## config.mk

```make
export PLATFORM = asap7
export DESIGN_NAME = passwd_controller_flat
export DESIGN_NICKNAME = d
export VERILOG_FILES = /design/src/rtl/passwd_pkg.sv /design/src/rtl/passwd_controller_if.sv /design/src/rtl/passwd_lock_timer.sv /design/src/rtl/passwd_controller.sv /design/src/flat_wrapper.sv
export SDC_FILE = /design/constraint.sdc
export NUM_CORES = 1
export LEC_CHECK = 0
export ABC_AREA = 1
export BUFFER_PORTS_ARGS = -buffer_cell BUFx2_ASAP7_75t_R
export CAP_MARGIN = 20
export CORE_ASPECT_RATIO = 1.4
export CORE_MARGIN = 1.5
export CORE_UTILIZATION = 60
export CORNER = WC
export DETAILED_ROUTE_END_ITERATION = 16
export PLACE_DENSITY = 0.82
export SETUP_SLACK_MARGIN = 15.0
export SLEW_MARGIN = 25
export SYNTH_ARGS = -nofsm -noshare
export SYNTH_HDL_FRONTEND = slang
export SYNTH_SLANG_ARGS = --single-unit
```

## constraint.sdc

```tcl
# times in ps, capacitances in fF
create_clock -name clk -period 520 [get_ports clk]
set_clock_uncertainty 15 [all_clocks]
set_input_delay 156 -clock clk [delete_from_list [all_inputs] [get_ports clk]]
set_output_delay 156 -clock clk [all_outputs]
set_load 2 [all_outputs]
```

## src/rtl/passwd_pkg.sv

```systemverilog
// Shared types and constants for the six-digit password controller.
package passwd_pkg;

  localparam int unsigned DIGITS  = 6;
  localparam int unsigned PAIRS   = 3;
  localparam int unsigned BCD_MAX = 9;
  localparam int unsigned DIGIT_W = 4;
  localparam int unsigned CNT_W   = 3;
  localparam int unsigned ERR_W   = 3;

  typedef logic [DIGIT_W-1:0] digit_t;
  typedef logic [DIGITS-1:0][DIGIT_W-1:0] code_t;

  // One register load: the two digits written together by a single yk pulse
  typedef struct packed {
    digit_t d1;
    digit_t d2;
  } pair_t;

  typedef enum logic [2:0] {
    S_IDLE      = 3'd0,
    S_ENTRY     = 3'd1,
    S_CHECK     = 3'd2,
    S_OPEN      = 3'd3,
    S_SET_ENTRY = 3'd4,
    S_SET_WRITE = 3'd5,
    S_LOCKOUT   = 3'd6
  } state_t;

  function automatic logic is_bcd(input digit_t d);
    return d <= DIGIT_W'(BCD_MAX);
  endfunction

  function automatic pair_t code_pair(input code_t c, input logic [1:0] k);
    pair_t p;
    p = '0;
    case (k)
      2'd0: begin p.d1 = c[0]; p.d2 = c[1]; end
      2'd1: begin p.d1 = c[2]; p.d2 = c[3]; end
      2'd2: begin p.d1 = c[4]; p.d2 = c[5]; end
      default: p = '0;
    endcase
    return p;
  endfunction

endpackage

```

## src/rtl/passwd_controller_if.sv

```systemverilog
// Keypad, password-register and status signals of the password controller.
interface passwd_controller_if;
  import passwd_pkg::*;

  logic                 key_valid;
  digit_t               key_digit;
  logic                 key_enter;
  logic                 key_set;
  logic                 key_cancel;

  digit_t               q1, q2, q3, q4, q5, q6;

  digit_t               d1, d2;
  logic                 y0, y1, y2;
  logic                 unlocked;
  logic                 alarm;
  logic [ERR_W-1:0]     err_cnt;
  logic [CNT_W-1:0]     digit_cnt;

  modport master (
    output key_valid, key_digit, key_enter, key_set, key_cancel,
    output q1, q2, q3, q4, q5, q6,
    input  d1, d2, y0, y1, y2, unlocked, alarm, err_cnt, digit_cnt
  );

  modport slave (
    input  key_valid, key_digit, key_enter, key_set, key_cancel,
    input  q1, q2, q3, q4, q5, q6,
    output d1, d2, y0, y1, y2, unlocked, alarm, err_cnt, digit_cnt
  );

endinterface

```

## src/rtl/passwd_lock_timer.sv

```systemverilog
// Lockout down-counter: loads LOCK_CYCLES-1, counts down while enabled, done at zero.
module passwd_lock_timer #(
  parameter int unsigned LOCK_CYCLES = 1000,
  parameter int unsigned LOCK_W      = 16
) (
  input  logic clk,
  input  logic clr,
  input  logic i_load,
  input  logic i_en,
  output logic o_done_c
);

  localparam logic [LOCK_W-1:0] LOAD_VAL = LOCK_W'(LOCK_CYCLES - 1);

  logic [LOCK_W-1:0] r_cnt;

  always_ff @(posedge clk or negedge clr) begin
    if (!clr) begin
      r_cnt <= '0;
    end else if (i_load) begin
      r_cnt <= LOAD_VAL;
    end else if (i_en && (r_cnt != '0)) begin
      r_cnt <= r_cnt - LOCK_W'(1);
    end
  end

  assign o_done_c = (r_cnt == '0);

endmodule

```

## src/rtl/passwd_controller.sv

```systemverilog
// Password entry/check/lockout FSM; writes a new code to the register as three pair loads.
module passwd_controller
  import passwd_pkg::*;
#(
  parameter int unsigned MAX_ERR     = 3,
  parameter int unsigned LOCK_CYCLES = 1000,
  parameter int unsigned LOCK_W      = 16
) (
  input  logic                clk,
  input  logic                clr,
  passwd_controller_if.slave  bus
);

  localparam logic [CNT_W-1:0] FULL_CNT  = CNT_W'(DIGITS);
  localparam logic [CNT_W-1:0] LAST_STEP = CNT_W'(2 * PAIRS - 1);

  state_t             r_state, w_state_next;
  code_t              r_buf, w_buf_next, w_buf_app;
  logic [CNT_W-1:0]   r_digit_cnt, w_digit_cnt_next, w_cnt_app;
  logic [ERR_W-1:0]   r_err_cnt, w_err_cnt_next, w_err_inc;
  logic [CNT_W-1:0]   r_wr_step, w_wr_step_next;
  digit_t             r_d1, r_d2, w_d1_next, w_d2_next;
  logic               r_unlocked, r_alarm;
  logic [PAIRS-1:0]   r_y;
  pair_t              w_pair;
  code_t              w_stored;
  logic               w_match;
  logic               w_cancel, w_enter, w_set, w_digit;
  logic               w_timer_load, w_timer_en, w_timer_done;

  // Strobe priority: cancel > enter > set > digit
  assign w_cancel = bus.key_cancel;
  assign w_enter  = bus.key_enter && !w_cancel;
  assign w_set    = bus.key_set && !w_cancel && !bus.key_enter;
  assign w_digit  = bus.key_valid && is_bcd(bus.key_digit) &&
                    !w_cancel && !bus.key_enter && !bus.key_set;

  assign w_stored = {bus.q6, bus.q5, bus.q4, bus.q3, bus.q2, bus.q1};
  assign w_match  = (r_digit_cnt == FULL_CNT) && (r_buf == w_stored);
  assign w_err_inc = r_err_cnt + ERR_W'(1);

  // Buffer contents and count after accepting the current digit; a 7th digit is dropped
  always_comb begin
    w_buf_app = r_buf;
    w_cnt_app = r_digit_cnt;
    if (r_digit_cnt < FULL_CNT) begin
      w_buf_app[r_digit_cnt] = bus.key_digit;
      w_cnt_app              = r_digit_cnt + CNT_W'(1);
    end
  end

  always_comb begin
    w_state_next     = r_state;
    w_buf_next       = r_buf;
    w_digit_cnt_next = r_digit_cnt;
    w_err_cnt_next   = r_err_cnt;
    w_wr_step_next   = r_wr_step;
    w_d1_next        = r_d1;
    w_d2_next        = r_d2;
    w_pair           = '0;
    w_timer_load     = 1'b0;
    w_timer_en       = 1'b0;

    case (r_state)
      S_IDLE: begin
        if (w_digit) begin
          w_buf_next       = w_buf_app;
          w_digit_cnt_next = w_cnt_app;
          w_state_next     = S_ENTRY;
        end
      end

      S_ENTRY: begin
        if (w_cancel) begin
          w_buf_next       = '0;
          w_digit_cnt_next = '0;
          w_state_next     = S_IDLE;
        end else if (w_enter) begin
          w_state_next = S_CHECK;
        end else if (w_digit) begin
          w_buf_next       = w_buf_app;
          w_digit_cnt_next = w_cnt_app;
        end
      end

      S_CHECK: begin
        w_buf_next       = '0;
        w_digit_cnt_next = '0;
        if (w_match) begin
          w_err_cnt_next = '0;
          w_state_next   = S_OPEN;
        end else begin
          w_err_cnt_next = w_err_inc;
          if (w_err_inc >= ERR_W'(MAX_ERR)) begin
            w_timer_load = 1'b1;
            w_state_next = S_LOCKOUT;
          end else begin
            w_state_next = S_IDLE;
          end
        end
      end

      S_OPEN: begin
        if (w_cancel) begin
          w_state_next = S_IDLE;
        end else if (w_set) begin
          w_state_next = S_SET_ENTRY;
        end
      end

      S_SET_ENTRY: begin
        if (w_cancel) begin
          w_buf_next       = '0;
          w_digit_cnt_next = '0;
          w_state_next     = S_OPEN;
        end else if (w_enter) begin
          if (r_digit_cnt == FULL_CNT) begin
            w_pair         = code_pair(r_buf, 2'd0);
            w_d1_next      = w_pair.d1;
            w_d2_next      = w_pair.d2;
            w_wr_step_next = '0;
            w_state_next   = S_SET_WRITE;
          end
        end else if (w_digit) begin
          w_buf_next       = w_buf_app;
          w_digit_cnt_next = w_cnt_app;
        end
      end

      // Even steps present a new pair on d1/d2; odd steps carry the falling-edge load pulse
      S_SET_WRITE: begin
        if (r_wr_step == LAST_STEP) begin
          w_buf_next       = '0;
          w_digit_cnt_next = '0;
          w_wr_step_next   = '0;
          w_state_next     = S_OPEN;
        end else begin
          w_wr_step_next = r_wr_step + CNT_W'(1);
          if (!w_wr_step_next[0]) begin
            w_pair    = code_pair(r_buf, w_wr_step_next[2:1]);
            w_d1_next = w_pair.d1;
            w_d2_next = w_pair.d2;
          end
        end
      end

      S_LOCKOUT: begin
        w_timer_en = 1'b1;
        if (w_timer_done) begin
          w_err_cnt_next = '0;
          w_state_next   = S_IDLE;
        end
      end

      default: begin
        w_buf_next       = '0;
        w_digit_cnt_next = '0;
        w_state_next     = S_IDLE;
      end
    endcase
  end

  always_ff @(posedge clk or negedge clr) begin
    if (!clr) begin
      r_state     <= S_IDLE;
      r_buf       <= '0;
      r_digit_cnt <= '0;
      r_err_cnt   <= '0;
      r_wr_step   <= '0;
      r_d1        <= '0;
      r_d2        <= '0;
      r_unlocked  <= 1'b0;
      r_alarm     <= 1'b0;
    end else begin
      r_state     <= w_state_next;
      r_buf       <= w_buf_next;
      r_digit_cnt <= w_digit_cnt_next;
      r_err_cnt   <= w_err_cnt_next;
      r_wr_step   <= w_wr_step_next;
      r_d1        <= w_d1_next;
      r_d2        <= w_d2_next;
      r_unlocked  <= (w_state_next inside {S_OPEN, S_SET_ENTRY, S_SET_WRITE});
      r_alarm     <= (w_state_next == S_LOCKOUT);
    end
  end

  // Load enables change only while clk is low, so clk & yk yields one clean edge per slot
  always_ff @(negedge clk or negedge clr) begin
    if (!clr) begin
      r_y <= '0;
    end else begin
      for (int k = 0; k < int'(PAIRS); k++) begin
        r_y[k] <= (r_state == S_SET_WRITE) && (r_wr_step == CNT_W'(2 * k));
      end
    end
  end

  passwd_lock_timer #(
    .LOCK_CYCLES (LOCK_CYCLES),
    .LOCK_W      (LOCK_W)
  ) u_lock_timer (
    .clk      (clk),
    .clr      (clr),
    .i_load   (w_timer_load),
    .i_en     (w_timer_en),
    .o_done_c (w_timer_done)
  );

  assign bus.d1        = r_d1;
  assign bus.d2        = r_d2;
  assign bus.y0        = r_y[0];
  assign bus.y1        = r_y[1];
  assign bus.y2        = r_y[2];
  assign bus.unlocked  = r_unlocked;
  assign bus.alarm     = r_alarm;
  assign bus.err_cnt   = r_err_cnt;
  assign bus.digit_cnt = r_digit_cnt;

endmodule

```

## src/flat_wrapper.sv

```systemverilog
// flat-port wrapper written by rule: the top's interface ports become plain ports
module passwd_controller_flat import passwd_pkg::*;
#(
  parameter int unsigned MAX_ERR     = 3,
  parameter int unsigned LOCK_CYCLES = 1000,
  parameter int unsigned LOCK_W      = 16
)
  (clk, clr, bus_key_valid, bus_key_digit, bus_key_enter, bus_key_set, bus_key_cancel, bus_q1, bus_q2, bus_q3, bus_q4, bus_q5, bus_q6, bus_d1, bus_d2, bus_y0, bus_y1, bus_y2, bus_unlocked, bus_alarm, bus_err_cnt, bus_digit_cnt);
  passwd_controller_if bus_i ();
  input  logic clk;
  input  logic clr;
  input wire logic [$bits(bus_i.key_valid)-1:0] bus_key_valid;
  input wire logic [$bits(bus_i.key_digit)-1:0] bus_key_digit;
  input wire logic [$bits(bus_i.key_enter)-1:0] bus_key_enter;
  input wire logic [$bits(bus_i.key_set)-1:0] bus_key_set;
  input wire logic [$bits(bus_i.key_cancel)-1:0] bus_key_cancel;
  input wire logic [$bits(bus_i.q1)-1:0] bus_q1;
  input wire logic [$bits(bus_i.q2)-1:0] bus_q2;
  input wire logic [$bits(bus_i.q3)-1:0] bus_q3;
  input wire logic [$bits(bus_i.q4)-1:0] bus_q4;
  input wire logic [$bits(bus_i.q5)-1:0] bus_q5;
  input wire logic [$bits(bus_i.q6)-1:0] bus_q6;
  output wire logic [$bits(bus_i.d1)-1:0] bus_d1;
  output wire logic [$bits(bus_i.d2)-1:0] bus_d2;
  output wire logic [$bits(bus_i.y0)-1:0] bus_y0;
  output wire logic [$bits(bus_i.y1)-1:0] bus_y1;
  output wire logic [$bits(bus_i.y2)-1:0] bus_y2;
  output wire logic [$bits(bus_i.unlocked)-1:0] bus_unlocked;
  output wire logic [$bits(bus_i.alarm)-1:0] bus_alarm;
  output wire logic [$bits(bus_i.err_cnt)-1:0] bus_err_cnt;
  output wire logic [$bits(bus_i.digit_cnt)-1:0] bus_digit_cnt;
  assign bus_i.key_valid = bus_key_valid;
  assign bus_i.key_digit = bus_key_digit;
  assign bus_i.key_enter = bus_key_enter;
  assign bus_i.key_set = bus_key_set;
  assign bus_i.key_cancel = bus_key_cancel;
  assign bus_i.q1 = bus_q1;
  assign bus_i.q2 = bus_q2;
  assign bus_i.q3 = bus_q3;
  assign bus_i.q4 = bus_q4;
  assign bus_i.q5 = bus_q5;
  assign bus_i.q6 = bus_q6;
  assign bus_d1 = bus_i.d1;
  assign bus_d2 = bus_i.d2;
  assign bus_y0 = bus_i.y0;
  assign bus_y1 = bus_i.y1;
  assign bus_y2 = bus_i.y2;
  assign bus_unlocked = bus_i.unlocked;
  assign bus_alarm = bus_i.alarm;
  assign bus_err_cnt = bus_i.err_cnt;
  assign bus_digit_cnt = bus_i.digit_cnt;
  passwd_controller #(.MAX_ERR(MAX_ERR), .LOCK_CYCLES(LOCK_CYCLES), .LOCK_W(LOCK_W)) u_core (.clk(clk), .clr(clr), .bus(bus_i));
endmodule
```

Word-level counts from Yosys, hierarchy flattened --
Cells that the tools add are included.
Word-level totals: flip-flop bits (word level) 65, bits in latches 0, memory bits (writable) 0, memory bits (read-only) 0, input port bits 34, output and inout port bits 19, memories 0
Operators by class: $add $sub $neg 4, multipliers 0, div/mod/pow operators 0, $lt $le $gt $ge 5, equal/unequal tests 25, shifts and indexed selects 0, mux-type cells 55, bitwise logic cells 1, reductions and logical operators 31
Operators by type and width (number):
- 24-bit 2-to-1 mux | 5
- 24-bit case mux with 4 select lines | 1
- 3-bit 2-to-1 mux | 23
- 4-bit 2-to-1 mux | 11
- 16-bit 2-to-1 mux | 2
- 3-bit equality test (second input constant) | 9
- 24-bit bitwise mux | 1
- 24-bit equality test | 1
- 8-bit case mux with 3 select lines | 1
- 3-bit case mux with 7 select lines | 1
- 16-bit zero test | 1
- 4-bit case mux with 2 select lines | 2
- 16-bit nonzero test | 1
- 16-bit by 1-bit subtractor with 16-bit output (second input constant) | 1
- 1-bit logical AND | 13
- 4-bit demux with 3-bit select | 1
- 3-bit by 2-bit equality test with 1-bit output (second input constant) | 4
- 3-bit case mux with 2 select lines | 2
- 3-bit case mux with 4 select lines | 1
- 3-bit by 1-bit adder with 3-bit output (second input constant) | 3
- 2-bit != test (second input constant) | 4
- 3-bit zero test | 2
- 2-bit by 1-bit != test with 1-bit output (second input constant) | 3
- 6-bit AND reduction | 1
- other kinds (19) | 27

Longest topological paths before layout --
Gate-level depths: netlist (run 1).
depth in word-level cells 10, mapped depth 11, depth with buffers taken out 10

Modules after synthesis --
From an unflattened synthesis (run 1), not the netlist that was laid out.
Second synthesis, totals: cell total of the unflattened synthesis 567, area total of the unflattened synthesis 73.264 um^2
Modules (own cells, without submodules):
- passwd_controller | instances 1, cells each 425, area each 55.054 um^2, seq. area each 18.575 um^2
- passwd_lock_timer | instances 1, cells each 142, area each 18.210 um^2, seq. area each 6.065 um^2

==> results of run 1 <==
==> area by class of cell <==
cell class	count	area, um2	area share [%]
well taps	94	2.74	3.22
multi-input cells	372	41.5	48.8
tie cells	65	2.84	3.34
inverters	84	3.91	4.59
flip-flops and latches	65	24.6	29.0
clock buffers	13	1.44	1.70
repair buffers	95	7.60	8.93
clock inverters	6	0.394	0.463
==> routing by layer <==
metal  track usage [%]  up-vias  wire length (um)  part of all wire [%]
M7                   0        -                 0                     0
M6                   0        0                 0                     0
M5                2.64        0                43                   3.0
M4                1.98       37               114                   7.9
M3                22.0      285               818                    57
M2                18.3     2811               460                    32
M1                   -     1986                 -                     -
==> critical path, stage by stage, from the launching register on <==
cell         delay [ps]
DFFASRHQNx1          85
INVx1                18
BUFx3                29
==> worst max-delay path by stage <==
stage                                 start             to  slack, ps  cells past startpoint
after floorplan           u_core.r_state[1]  u_core.r_y[1]        -36                      5
after global placement        u_core.r_y[1]         bus_y1        -38                      2
after detailed placement      u_core.r_y[1]         bus_y1        -41                      2
after CTS                     u_core.r_y[1]         bus_y1       -162                      2
after global routing          u_core.r_y[0]         bus_y0       -172                      2
final                         u_core.r_y[1]         bus_y1       -159                      2
==> power by group <==
group          leakage (nW)  internal (mW)  switching [mW]
Combinational           799          0.128           0.188
Sequential              131          0.130          0.0283
Clock                  29.6         0.0417          0.0445
Total                   960          0.299           0.261
==> cell families (layout without fill, tap and decap cells) <==
logic type	after synthesis	in the layout	synth area share [%]
simple gates	199	199	27.3
buf+inv	102	198	7.80
xor+xnor	32	32	7.17
flops	65	65	34.4
compound gates	141	141	23.2
other cells	1	65	0.0611
==> registers in the layout, summed over array words and instances, names as in the netlist, 3 cells and up <==
register                   cells
u_core.r_buf                  24
u_core.u_lock_timer.r_cnt     16
u_core.r_y                     3
u_core.bus.d2                  4
u_core.r_state                 3
u_core.bus.d1                  4
u_core.r_wr_step               3
u_core.bus.digit_cnt           3
u_core.bus.err_cnt             3
==> per-stage QoR <==
stage	hold WS (ps)	setup slack [ps]	instance area (um2)	instances
2_1_floorplan	73.7	-36.2	74.4	604
3_3_place_gp	77.1	-38.0	82.7	773
3_5_place_dp	78.0	-40.8	82.7	773
4_1_cts	77.7	-162	84.8	792
5_1_grt	82.2	-172	85.1	794
6_report	77.9	-159	85.1	794
==> cell usage after synthesis <==
| master | instances | area (um2) |
|---|---|---|
| AND2x2 | 14 | 1.22 |
| XNOR2x2 | 13 | 2.08 |
| TIEHIx1 | 1 | 0.0437 |
| NOR2x1 | 50 | 4.37 |
| BUFx4f | 1 | 0.117 |
| INVx1 | 75 | 3.28 |
| OR3x1 | 20 | 1.75 |
| NAND2x1 | 63 | 5.51 |
| NOR3x1 | 7 | 1.12 |
| AND5x1 | 1 | 0.117 |
| AND4x1 | 1 | 0.102 |
| NAND2x2 | 13 | 1.90 |
| OA21x2 | 10 | 1.02 |
| AOI211x1 | 1 | 0.175 |
| OAI22x1 | 1 | 0.146 |
| AOI21x1 | 37 | 4.32 |
| NOR3x2 | 1 | 0.292 |
| OA22x2 | 8 | 1.17 |
| AOI22x1 | 9 | 1.31 |
| AO21x1 | 11 | 0.962 |
| INVx2 | 7 | 0.408 |
| OR2x2 | 3 | 0.262 |
| NOR2x2 | 2 | 0.292 |
| AO22x1 | 3 | 0.394 |
| AND3x1 | 16 | 1.40 |
| OA211x2 | 2 | 0.233 |
| AND3x2 | 1 | 0.102 |
| XOR2x2 | 19 | 3.05 |
| OAI21x1 | 59 | 6.88 |
| DFFASRHQNx1 | 65 | 24.6 |
| BUFx6f | 4 | 0.583 |
| BUFx3 | 7 | 0.612 |
| INVx3 | 3 | 0.219 |
| BUFx2 | 5 | 0.365 |
| NAND3x1 | 7 | 1.12 |
==> repair_timing <==
action | CTS | global route
pin swaps | 1 | 4
hold endpoints to repair | 0 | 0
setup buffers | 1 | 2
gates resized for setup | 8 | 4
endpoints found under the setup margin | 33 | 27
==> flow_metrics.py, run 1 <==
metrics = {
    "sta": {
        "setup_viol": 3,
        "fin_setup_tns_ps": -474,
        "hold_viol": 0,
        "relSlewSlack_pct": 44.2,
        "drv_slew": 0,
        "finalWorstSetupSlack_ps": -159,
        "worstMarginPinSlew_ps": 179,
        "rsz0062_at_grt": "yes",
    },
    "logic_synthesis": {
        "synth_area_um2": 71.6,
        "ys_seq_area_share_pct": 34.4,
        "yosys_warnings": 1,
        "synth_cells": 540,
        "ys_seq_elements": 65,
        "syn_area_per_cell_um2": 0.133,
        "synth_cell_types": 35,
    },
    "worst_setup_path": {
        "r2r_start": "u_core.r_state[1]",
        "cp_max_fo": 1,
        "cp-start-kind": "flip-flop",
        "r2r_cells": 5,
        "cp_data_required_time_ps": 349,
        "cp.arrival_ps": 508,
        "r2r_setup_slack_ps": 8,
        "r2r-end": "u_core.r_y[1]",
        "endpoint_kind": "output port",
        "crit_type": "reg -> out",
    },
    "grt": {
        "overflow": 0,
        "grt_pass1_vias": 4889,
        "grt_pass1_wl_um": 2320,
        "grt_use_total_pct": 9.36,
        "grt_max_degree": 63,
    },
    "clock_network": {
        "cts_tree": "built",
        "root_buffer": "BUFx4",
        "cts_buffers": 9,
        "cts_sinks": 65,
        "ctsHtreeMaxLevel": 3,
        "insertion_delay_ps": 92,
        "clock_path_buffers": 2,
        "ctsHoldBuffers": 0,
        "clkSlewWorstSetupHoldPaths_ps": 35,
    },
    "floorplanning": {
        "core_area_um2": 116,
        "die-area_um2": 195,
        "io_pins": 53,
        "die_h_um": 15.9,
        "rows": 47,
        "die_x_um": 12.2,
        "initial_core_util_pct": 61.4,
    },
    "detailed_routing": {
        "vias": 5119,
        "dr.first_iter.drc_count": 145,
        "postRouteAntennaNets": 0,
        "vias_per_cell": 6.45,
        "drc": 0,
        "wl_per_cell_um": 1.81,
        "drt_first_pass_iters": 4,
        "finalWirelength_um": 1440,
    },
    "placement": {
        "dp_hpwl_um": 1170,
        "port_buffers": 52,
        "routabilityCongestion": 0.597,
    },
    "worst_hold_path": {
        "hold_path_class": "reg -> reg",
        "min_delay_path_depth": 1,
        "hp-start": "u_core.r_buf[4]",
        "hold-path-endpoint": "u_core.r_buf[4]",
    },
    "finish": {
        "nFillCells": 632,
        "area_growth_syn_to_layout_pct": 18.8,
        "final_cell_mix": "BUFx2, INVx1, DFFASRHQNx1, TIEHIx1, NAND2x1",
        "nets": 729,
        "diodes": 0,
        "layout_commonest_cell": "BUFx2",
        "finish.utilization_pct": 73.0,
        "layout-drive-gt1-share_pct": 30.4,
    },
    "power": {
        "power.leakage_nw": 960,
        "power_mw": 0.561,
        "power.density_mw_per_mm2": 6600,
        "ir_drop_mv": 2.74,
    },
    "job": {
        "drv_cap": 0,
    },
    "outcome": {
        "violations": "negative setup slack",
        "status": "finished, violations left",
    },
}
(Power assumes the default switching activity.)
==> run 2: changes to the inputs <==
- CORE_UTILIZATION: 60 -> 45
- PLACE_DENSITY: 0.82 -> 0.65
==> run 2 against run 1 <==
Compared with the run above:
- the flow still finishes with violations (negative setup slack)
- worst setup slack got worse by 2.8 ps
- flip-flop and latch count unchanged
- die area increased by 26%
- power decreased by 0.79%
- clock-buffer cell count decreased by 2
- sequential share of layout area decreased by 0.31 points
- combinational power about the same
- first-iteration DRC count decreased by 30%
- routed wire length increased by 3.6%
- via count decreased by 1.7%
- critical path type unchanged
- critical endpoint is now bus_y2
- largest power group unchanged
==> flow_metrics.py, run 2 (synthesized netlist as in run 1, its figures left out) <==
metrics = {
    "finish": {
        "stdcell_count": 816,
        "nets": 737,
        "multi_input_area_um2": 41.4,
        "area_growth_syn_to_layout_pct": 20.1,
        "regMostFlops": "u_core.r_buf",
        "diodes": 0,
        "final_cell_mix": "BUFx2, INVx1, DFFASRHQNx1, TIEHIx1, NAND2x1",
        "design_area_um2": 86.0,
        "layout-drive-gt1-share_pct": 31.1,
        "nFillCells": 867,
        "layout_commonest_cell": "BUFx2",
        "largest_registers": "u_core.r_buf x24, u_core.u_lock_timer.r_cnt x16",
        "largest_reg_flops": 24,
        "seq_area_um2": 24.6,
    },
    "sta": {
        "worstMarginPinSlew_ps": 200,
        "hold_ws_ps": 77.0,
        "drv_slew": 0,
        "fin_setup_tns_ps": -484,
        "relSlewSlack_pct": 37.5,
        "finalWorstSetupSlack_ps": -162,
        "setup_viol": 3,
        "rsz0062_at_grt": "yes",
        "hold_viol": 0,
    },
    "detailed_routing": {
        "drt_first_pass_iters": 4,
        "drc": 0,
        "postRouteAntennaNets": 0,
        "vias_per_cell": 6.16,
        "vias": 5030,
        "wl_per_cell_um": 1.82,
        "dr.first_iter.drc_count": 102,
        "finalWirelength_um": 1490,
    },
    "clock_network": {
        "cts_sinks": 65,
        "insertion_delay_ps": 93,
        "ctsHoldBuffers": 0,
        "clkSlewWorstSetupHoldPaths_ps": 36,
        "root_buffer": "BUFx4",
        "cts_tree": "built",
        "ctsHtreeMaxLevel": 3,
        "cts_buffers": 9,
        "clock_path_buffers": 2,
    },
    "worst_setup_path": {
        "r2r_setup_slack_ps": 14,
        "endpoint_kind": "output port",
        "cp-endpoint": "bus_y2",
        "startpoint": "u_core.r_y[2]",
        "cp_slowest_stage_delay_ps": 84,
        "critPathTopFamily": "flip-flops",
        "cp_max_fo": 1,
        "r2r_cells": 5,
        "critical_path.cell_chain": "INVx1 > BUFx3",
        "cp.arrival_ps": 511,
        "slowest_stage": "DFFASRHQNx1",
        "cp_num_cells": 2,
        "cp_data_required_time_ps": 349,
        "worst-path-buf-inv": 2,
        "r2r-end": "u_core.r_y[1]",
        "crit_type": "reg -> out",
        "r2r_start": "u_core.r_state[1]",
        "cp-start-kind": "flip-flop",
    },
    "grt": {
        "overflow": 0,
        "grt_pass1_vias": 4891,
        "grt_max_degree": 63,
        "grt_pass1_wl_um": 2370,
        "grt_use_total_pct": 7.64,
    },
    "power": {
        "p_comb_share_pct": 56.6,
        "pwr-share-clk_pct": 15.0,
        "p_int_mw": 0.294,
        "power.leakage_nw": 973,
        "switchingPower_mw": 0.262,
        "pwr-share-seq_pct": 28.4,
        "swShare_pct": 47.0,
        "ir_drop_mv": 2.24,
        "power.density_mw_per_mm2": 6470,
    },
    "placement": {
        "dpl_worst_slack_ps": -40.1,
        "port_buffers": 52,
        "routabilityCongestion": 0.543,
        "dpl.cell_count": 791,
        "dp_hpwl_um": 1210,
        "placed_area_um2": 83.4,
    },
    "floorplanning": {
        "rows": 54,
        "die-area_um2": 245,
        "io_pins": 53,
        "die_x_um": 13.7,
        "initial_core_util_pct": 46.1,
        "core_area_um2": 155,
        "die_h_um": 17.9,
    },
    "outcome": {
        "violations": "negative setup slack",
        "status": "finished, violations left",
    },
    "worst_hold_path": {
        "hold_path_class": "reg -> reg",
    },
    "job": {
        "drv_cap": 0,
    },
}
## run 2: what timing repair did
item | 4_1_cts | 5_1_grt
resized for setup | 5 | 6
pin swaps | 2 | 4
endpoints found under the setup margin | 32 | 31
setup buffers | 1 | 6
## run 2: stage by stage
step	power, mW	utilization [%]
after floorplan	0.408	-
after CTS	0.556	55.0
after detailed placement	0.474	53.8
after global placement	0.470	53.8
final	0.557	55.4
after global routing	0.583	55.4
## run 2: per-layer routing
metal | global-route usage [%] | vias up | share of wire, % | routed length (um)
M7 | 0 | - | 0 | 0
M6 | 0 | 0 | 0 | 0
M5 | 1.80 | 0 | 2.1 | 31
M4 | 1.75 | 38 | 6.4 | 95
M3 | 17.4 | 187 | 57 | 852
M2 | 15.7 | 2803 | 34 | 507
M1 | - | 2002 | - | -
## run 2: area by class of cell
cell class	count	share of cell area, %
clock inverters	8	0.695
clock buffers	11	1.36
flip-flops and latches	65	28.7
well taps	108	3.66
inverters	84	4.53
repair buffers	103	9.61
multi-input cells	372	48.2
tie cells	65	3.31
## run 2: power groups by stage
| stage | logic [mW] | clock network (mW) | registers (mW) |
|---|---|---|---|
| 2_1_floorplan | 0.246 | 0.00133 | 0.161 |
| 3_3_place_gp | 0.308 | 0.00133 | 0.160 |
| 3_5_place_dp | 0.311 | 0.00133 | 0.162 |
| 4_1_cts | 0.314 | 0.0844 | 0.159 |
| 5_1_grt | 0.332 | 0.0896 | 0.161 |
| 6_report | 0.315 | 0.0832 | 0.158 |
## run 2: worst min path at each step
stage | slack [ps] | end | startpoint | depth (start not counted)
CTS | 78 | u_core.u_lock_timer.r_cnt[11] | u_core.u_lock_timer.r_cnt[11] | 1
global placement | 77 | u_core.r_buf[5] | u_core.r_buf[5] | 1
finish | 77 | u_core.r_buf[5] | u_core.r_buf[5] | 1
floorplan | 74 | u_core.r_buf[4] | u_core.r_buf[4] | 1
global route | 81 | u_core.u_lock_timer.r_cnt[11] | u_core.u_lock_timer.r_cnt[11] | 1
detailed placement | 79 | u_core.u_lock_timer.r_cnt[11] | u_core.u_lock_timer.r_cnt[11] | 1
==> run 3: changes to the inputs <==
- GPL_TIMING_DRIVEN: default -> 0
==> run 3 against run 2 <==
Compared with the run above:
- the flow still finishes with violations (negative setup slack)
- core utilization shrank 0.27 points
- routed wire length up 0.67%
- final cell count decreased by 1.3%
- die area stayed put
- first-iteration DRC count increased by 26%
- combinational power about the same
- non-clock buffer count shrank 11
- clock power increased by 6.2%
- critical endpoint is now bus_y0
- highest routed layer unchanged
==> flow_metrics.py, run 3 (synthesized netlist as in run 1, its figures left out) <==
metrics = {
    "sta": {
        "relSlewSlack_pct": 42.9,
        "rsz0062_at_grt": "yes",
        "worstMarginPinSlew_ps": 183,
        "hold_viol": 0,
        "fin_setup_tns_ps": -478,
        "finalWorstSetupSlack_ps": -160,
        "setup_viol": 3,
        "drv_slew": 0,
    },
    "worst_setup_path": {
        "cp_max_fo": 1,
        "endpoint_kind": "output port",
        "crit_type": "reg -> out",
        "startpoint": "u_core.r_y[0]",
        "cp-start-kind": "flip-flop",
        "cp.arrival_ps": 509,
        "r2r_start": "u_core.r_state[1]",
        "r2r-end": "u_core.r_y[1]",
        "cp_data_required_time_ps": 349,
        "r2r_cells": 5,
        "r2r_setup_slack_ps": 3,
    },
    "finish": {
        "largest_registers": "u_core.r_buf x24, u_core.u_lock_timer.r_cnt x16",
        "seq_area_um2": 24.6,
        "nets": 726,
        "layout-drive-gt1-share_pct": 30.0,
        "multi_input_area_um2": 41.5,
        "design_area_um2": 85.6,
        "nFillCells": 869,
        "diodes": 0,
        "layout_commonest_cell": "INVx1",
        "largest_reg_flops": 24,
        "area_growth_syn_to_layout_pct": 19.6,
        "final_cell_mix": "INVx1, BUFx2, DFFASRHQNx1, TIEHIx1, NAND2x1",
        "regMostFlops": "u_core.r_buf",
    },
    "clock_network": {
        "cts_sinks": 65,
        "root_buffer": "BUFx4",
        "insertion_delay_ps": 92,
        "cts_tree": "built",
        "ctsHtreeMaxLevel": 3,
        "cts_buffers": 9,
        "clock_path_buffers": 2,
        "clkSlewWorstSetupHoldPaths_ps": 35,
    },
    "power": {
        "p_comb_share_pct": 56.2,
        "power.leakage_nw": 966,
        "ir_drop_mv": 2.32,
        "power.density_mw_per_mm2": 6550,
        "p_int_mw": 0.296,
        "pwr-share-clk_pct": 15.8,
        "power_mw": 0.561,
        "switchingPower_mw": 0.263,
        "pwr-share-seq_pct": 28.0,
        "swShare_pct": 47.0,
    },
    "grt": {
        "grt_pass1_wl_um": 2360,
        "grt_pass1_vias": 4802,
        "grt_max_degree": 30,
        "grt_use_total_pct": 7.55,
        "overflow": 0,
    },
    "outcome": {
        "status": "finished, violations left",
        "violations": "negative setup slack",
    },
    "detailed_routing": {
        "postRouteAntennaNets": 0,
        "wl_per_cell_um": 1.86,
        "dr.first_iter.drc_count": 129,
        "drt_first_pass_iters": 4,
        "wl_m4_um": 89,
        "finalWirelength_um": 1500,
        "drc": 0,
        "vias": 5090,
        "vias_per_cell": 6.32,
        "wl_m2_um": 523,
        "dr_wl_m3_um": 834,
    },
    "floorplanning": {
        "die_h_um": 17.9,
        "core_area_um2": 155,
        "die-area_um2": 245,
        "initial_core_util_pct": 46.1,
        "rows": 54,
        "die_x_um": 13.7,
        "io_pins": 53,
    },
    "placement": {
        "port_buffers": 51,
        "dp_hpwl_um": 1210,
        "placed_area_um2": 81.9,
        "routabilityCongestion": 0.558,
    },
    "job": {
        "drv_cap": 0,
    },
    "worst_hold_path": {
        "hold_path_class": "in -> async",
    },
}
[run 3: cell count changes in the layout (fill, tap and decap cells not counted), sizes merged]
cell and change:
BUF -11
[run 3: through the flow]
step           worst slack, ps  instances  util, %  hold WS, ps
2_1_floorplan            -36.2        604        -         73.7
3_3_place_gp              -112        763     52.4         77.0
3_5_place_dp             -52.8        765     52.8         78.5
4_1_cts                   -163        795     54.6         52.1
5_1_grt                   -171        805     55.2         48.9
6_report                  -160        805     55.2         53.1
[run 3: worst max-delay path, stage by stage (launching register included)]
cell         delay, ps
DFFASRHQNx1         84
INVx1               18
BUFx3               29
[run 3: routing by layer]
metal | part of all wire, % | GRT usage (%)
M6 | 0 | 0
M5 | 3.3 | 2.29
M4 | 5.9 | 1.70
M7 | 0 | 0
M3 | 56 | 16.7
M2 | 35 | 15.7
[run 3: repair_timing]
| action | 4_1_cts | 5_1_grt |
|---|---|---|
| pin swaps | 3 | 3 |
| endpoints found under the setup margin | 25 | 36 |
| hold buffers | 0 | 0 |
| setup buffers | 12 | 10 |
| resized for setup | 4 | 5 |
[run 3: power groups by stage]
stage / combinational [mW] / clock, mW / sequential, mW
global route: 0.331 / 0.0933 / 0.159
finish: 0.315 / 0.0884 / 0.157
CTS: 0.306 / 0.0896 / 0.158
floorplan: 0.246 / 0.00133 / 0.161
detailed placement: 0.293 / 0.00133 / 0.165
global placement: 0.290 / 0.00133 / 0.165
[run 3: cell type report]
| type | count | share of cell area, % |
|---|---|---|
| repair buffers | 75 | 6.99 |
| clock buffers | 11 | 1.52 |
| well taps | 108 | 3.68 |
| plain buffers | 17 | 1.99 |
| multi-input cells | 372 | 48.5 |
| flip-flops and latches | 65 | 28.8 |
| tie cells | 65 | 3.32 |
| inverters | 84 | 4.57 |
| clock inverters | 8 | 0.665 |
[run 3: worst max path at each step]
stage / endpoint / slack, ps / cells past startpoint
6_report: bus_y0 / -160 / 2
5_1_grt: bus_y2 / -171 / 2
4_1_cts: bus_y2 / -163 / 2
3_5_place_dp: u_core.r_y[1] / -53 / 5
3_3_place_gp: u_core.r_y[0] / -112 / 1
2_1_floorplan: u_core.r_y[1] / -36 / 5
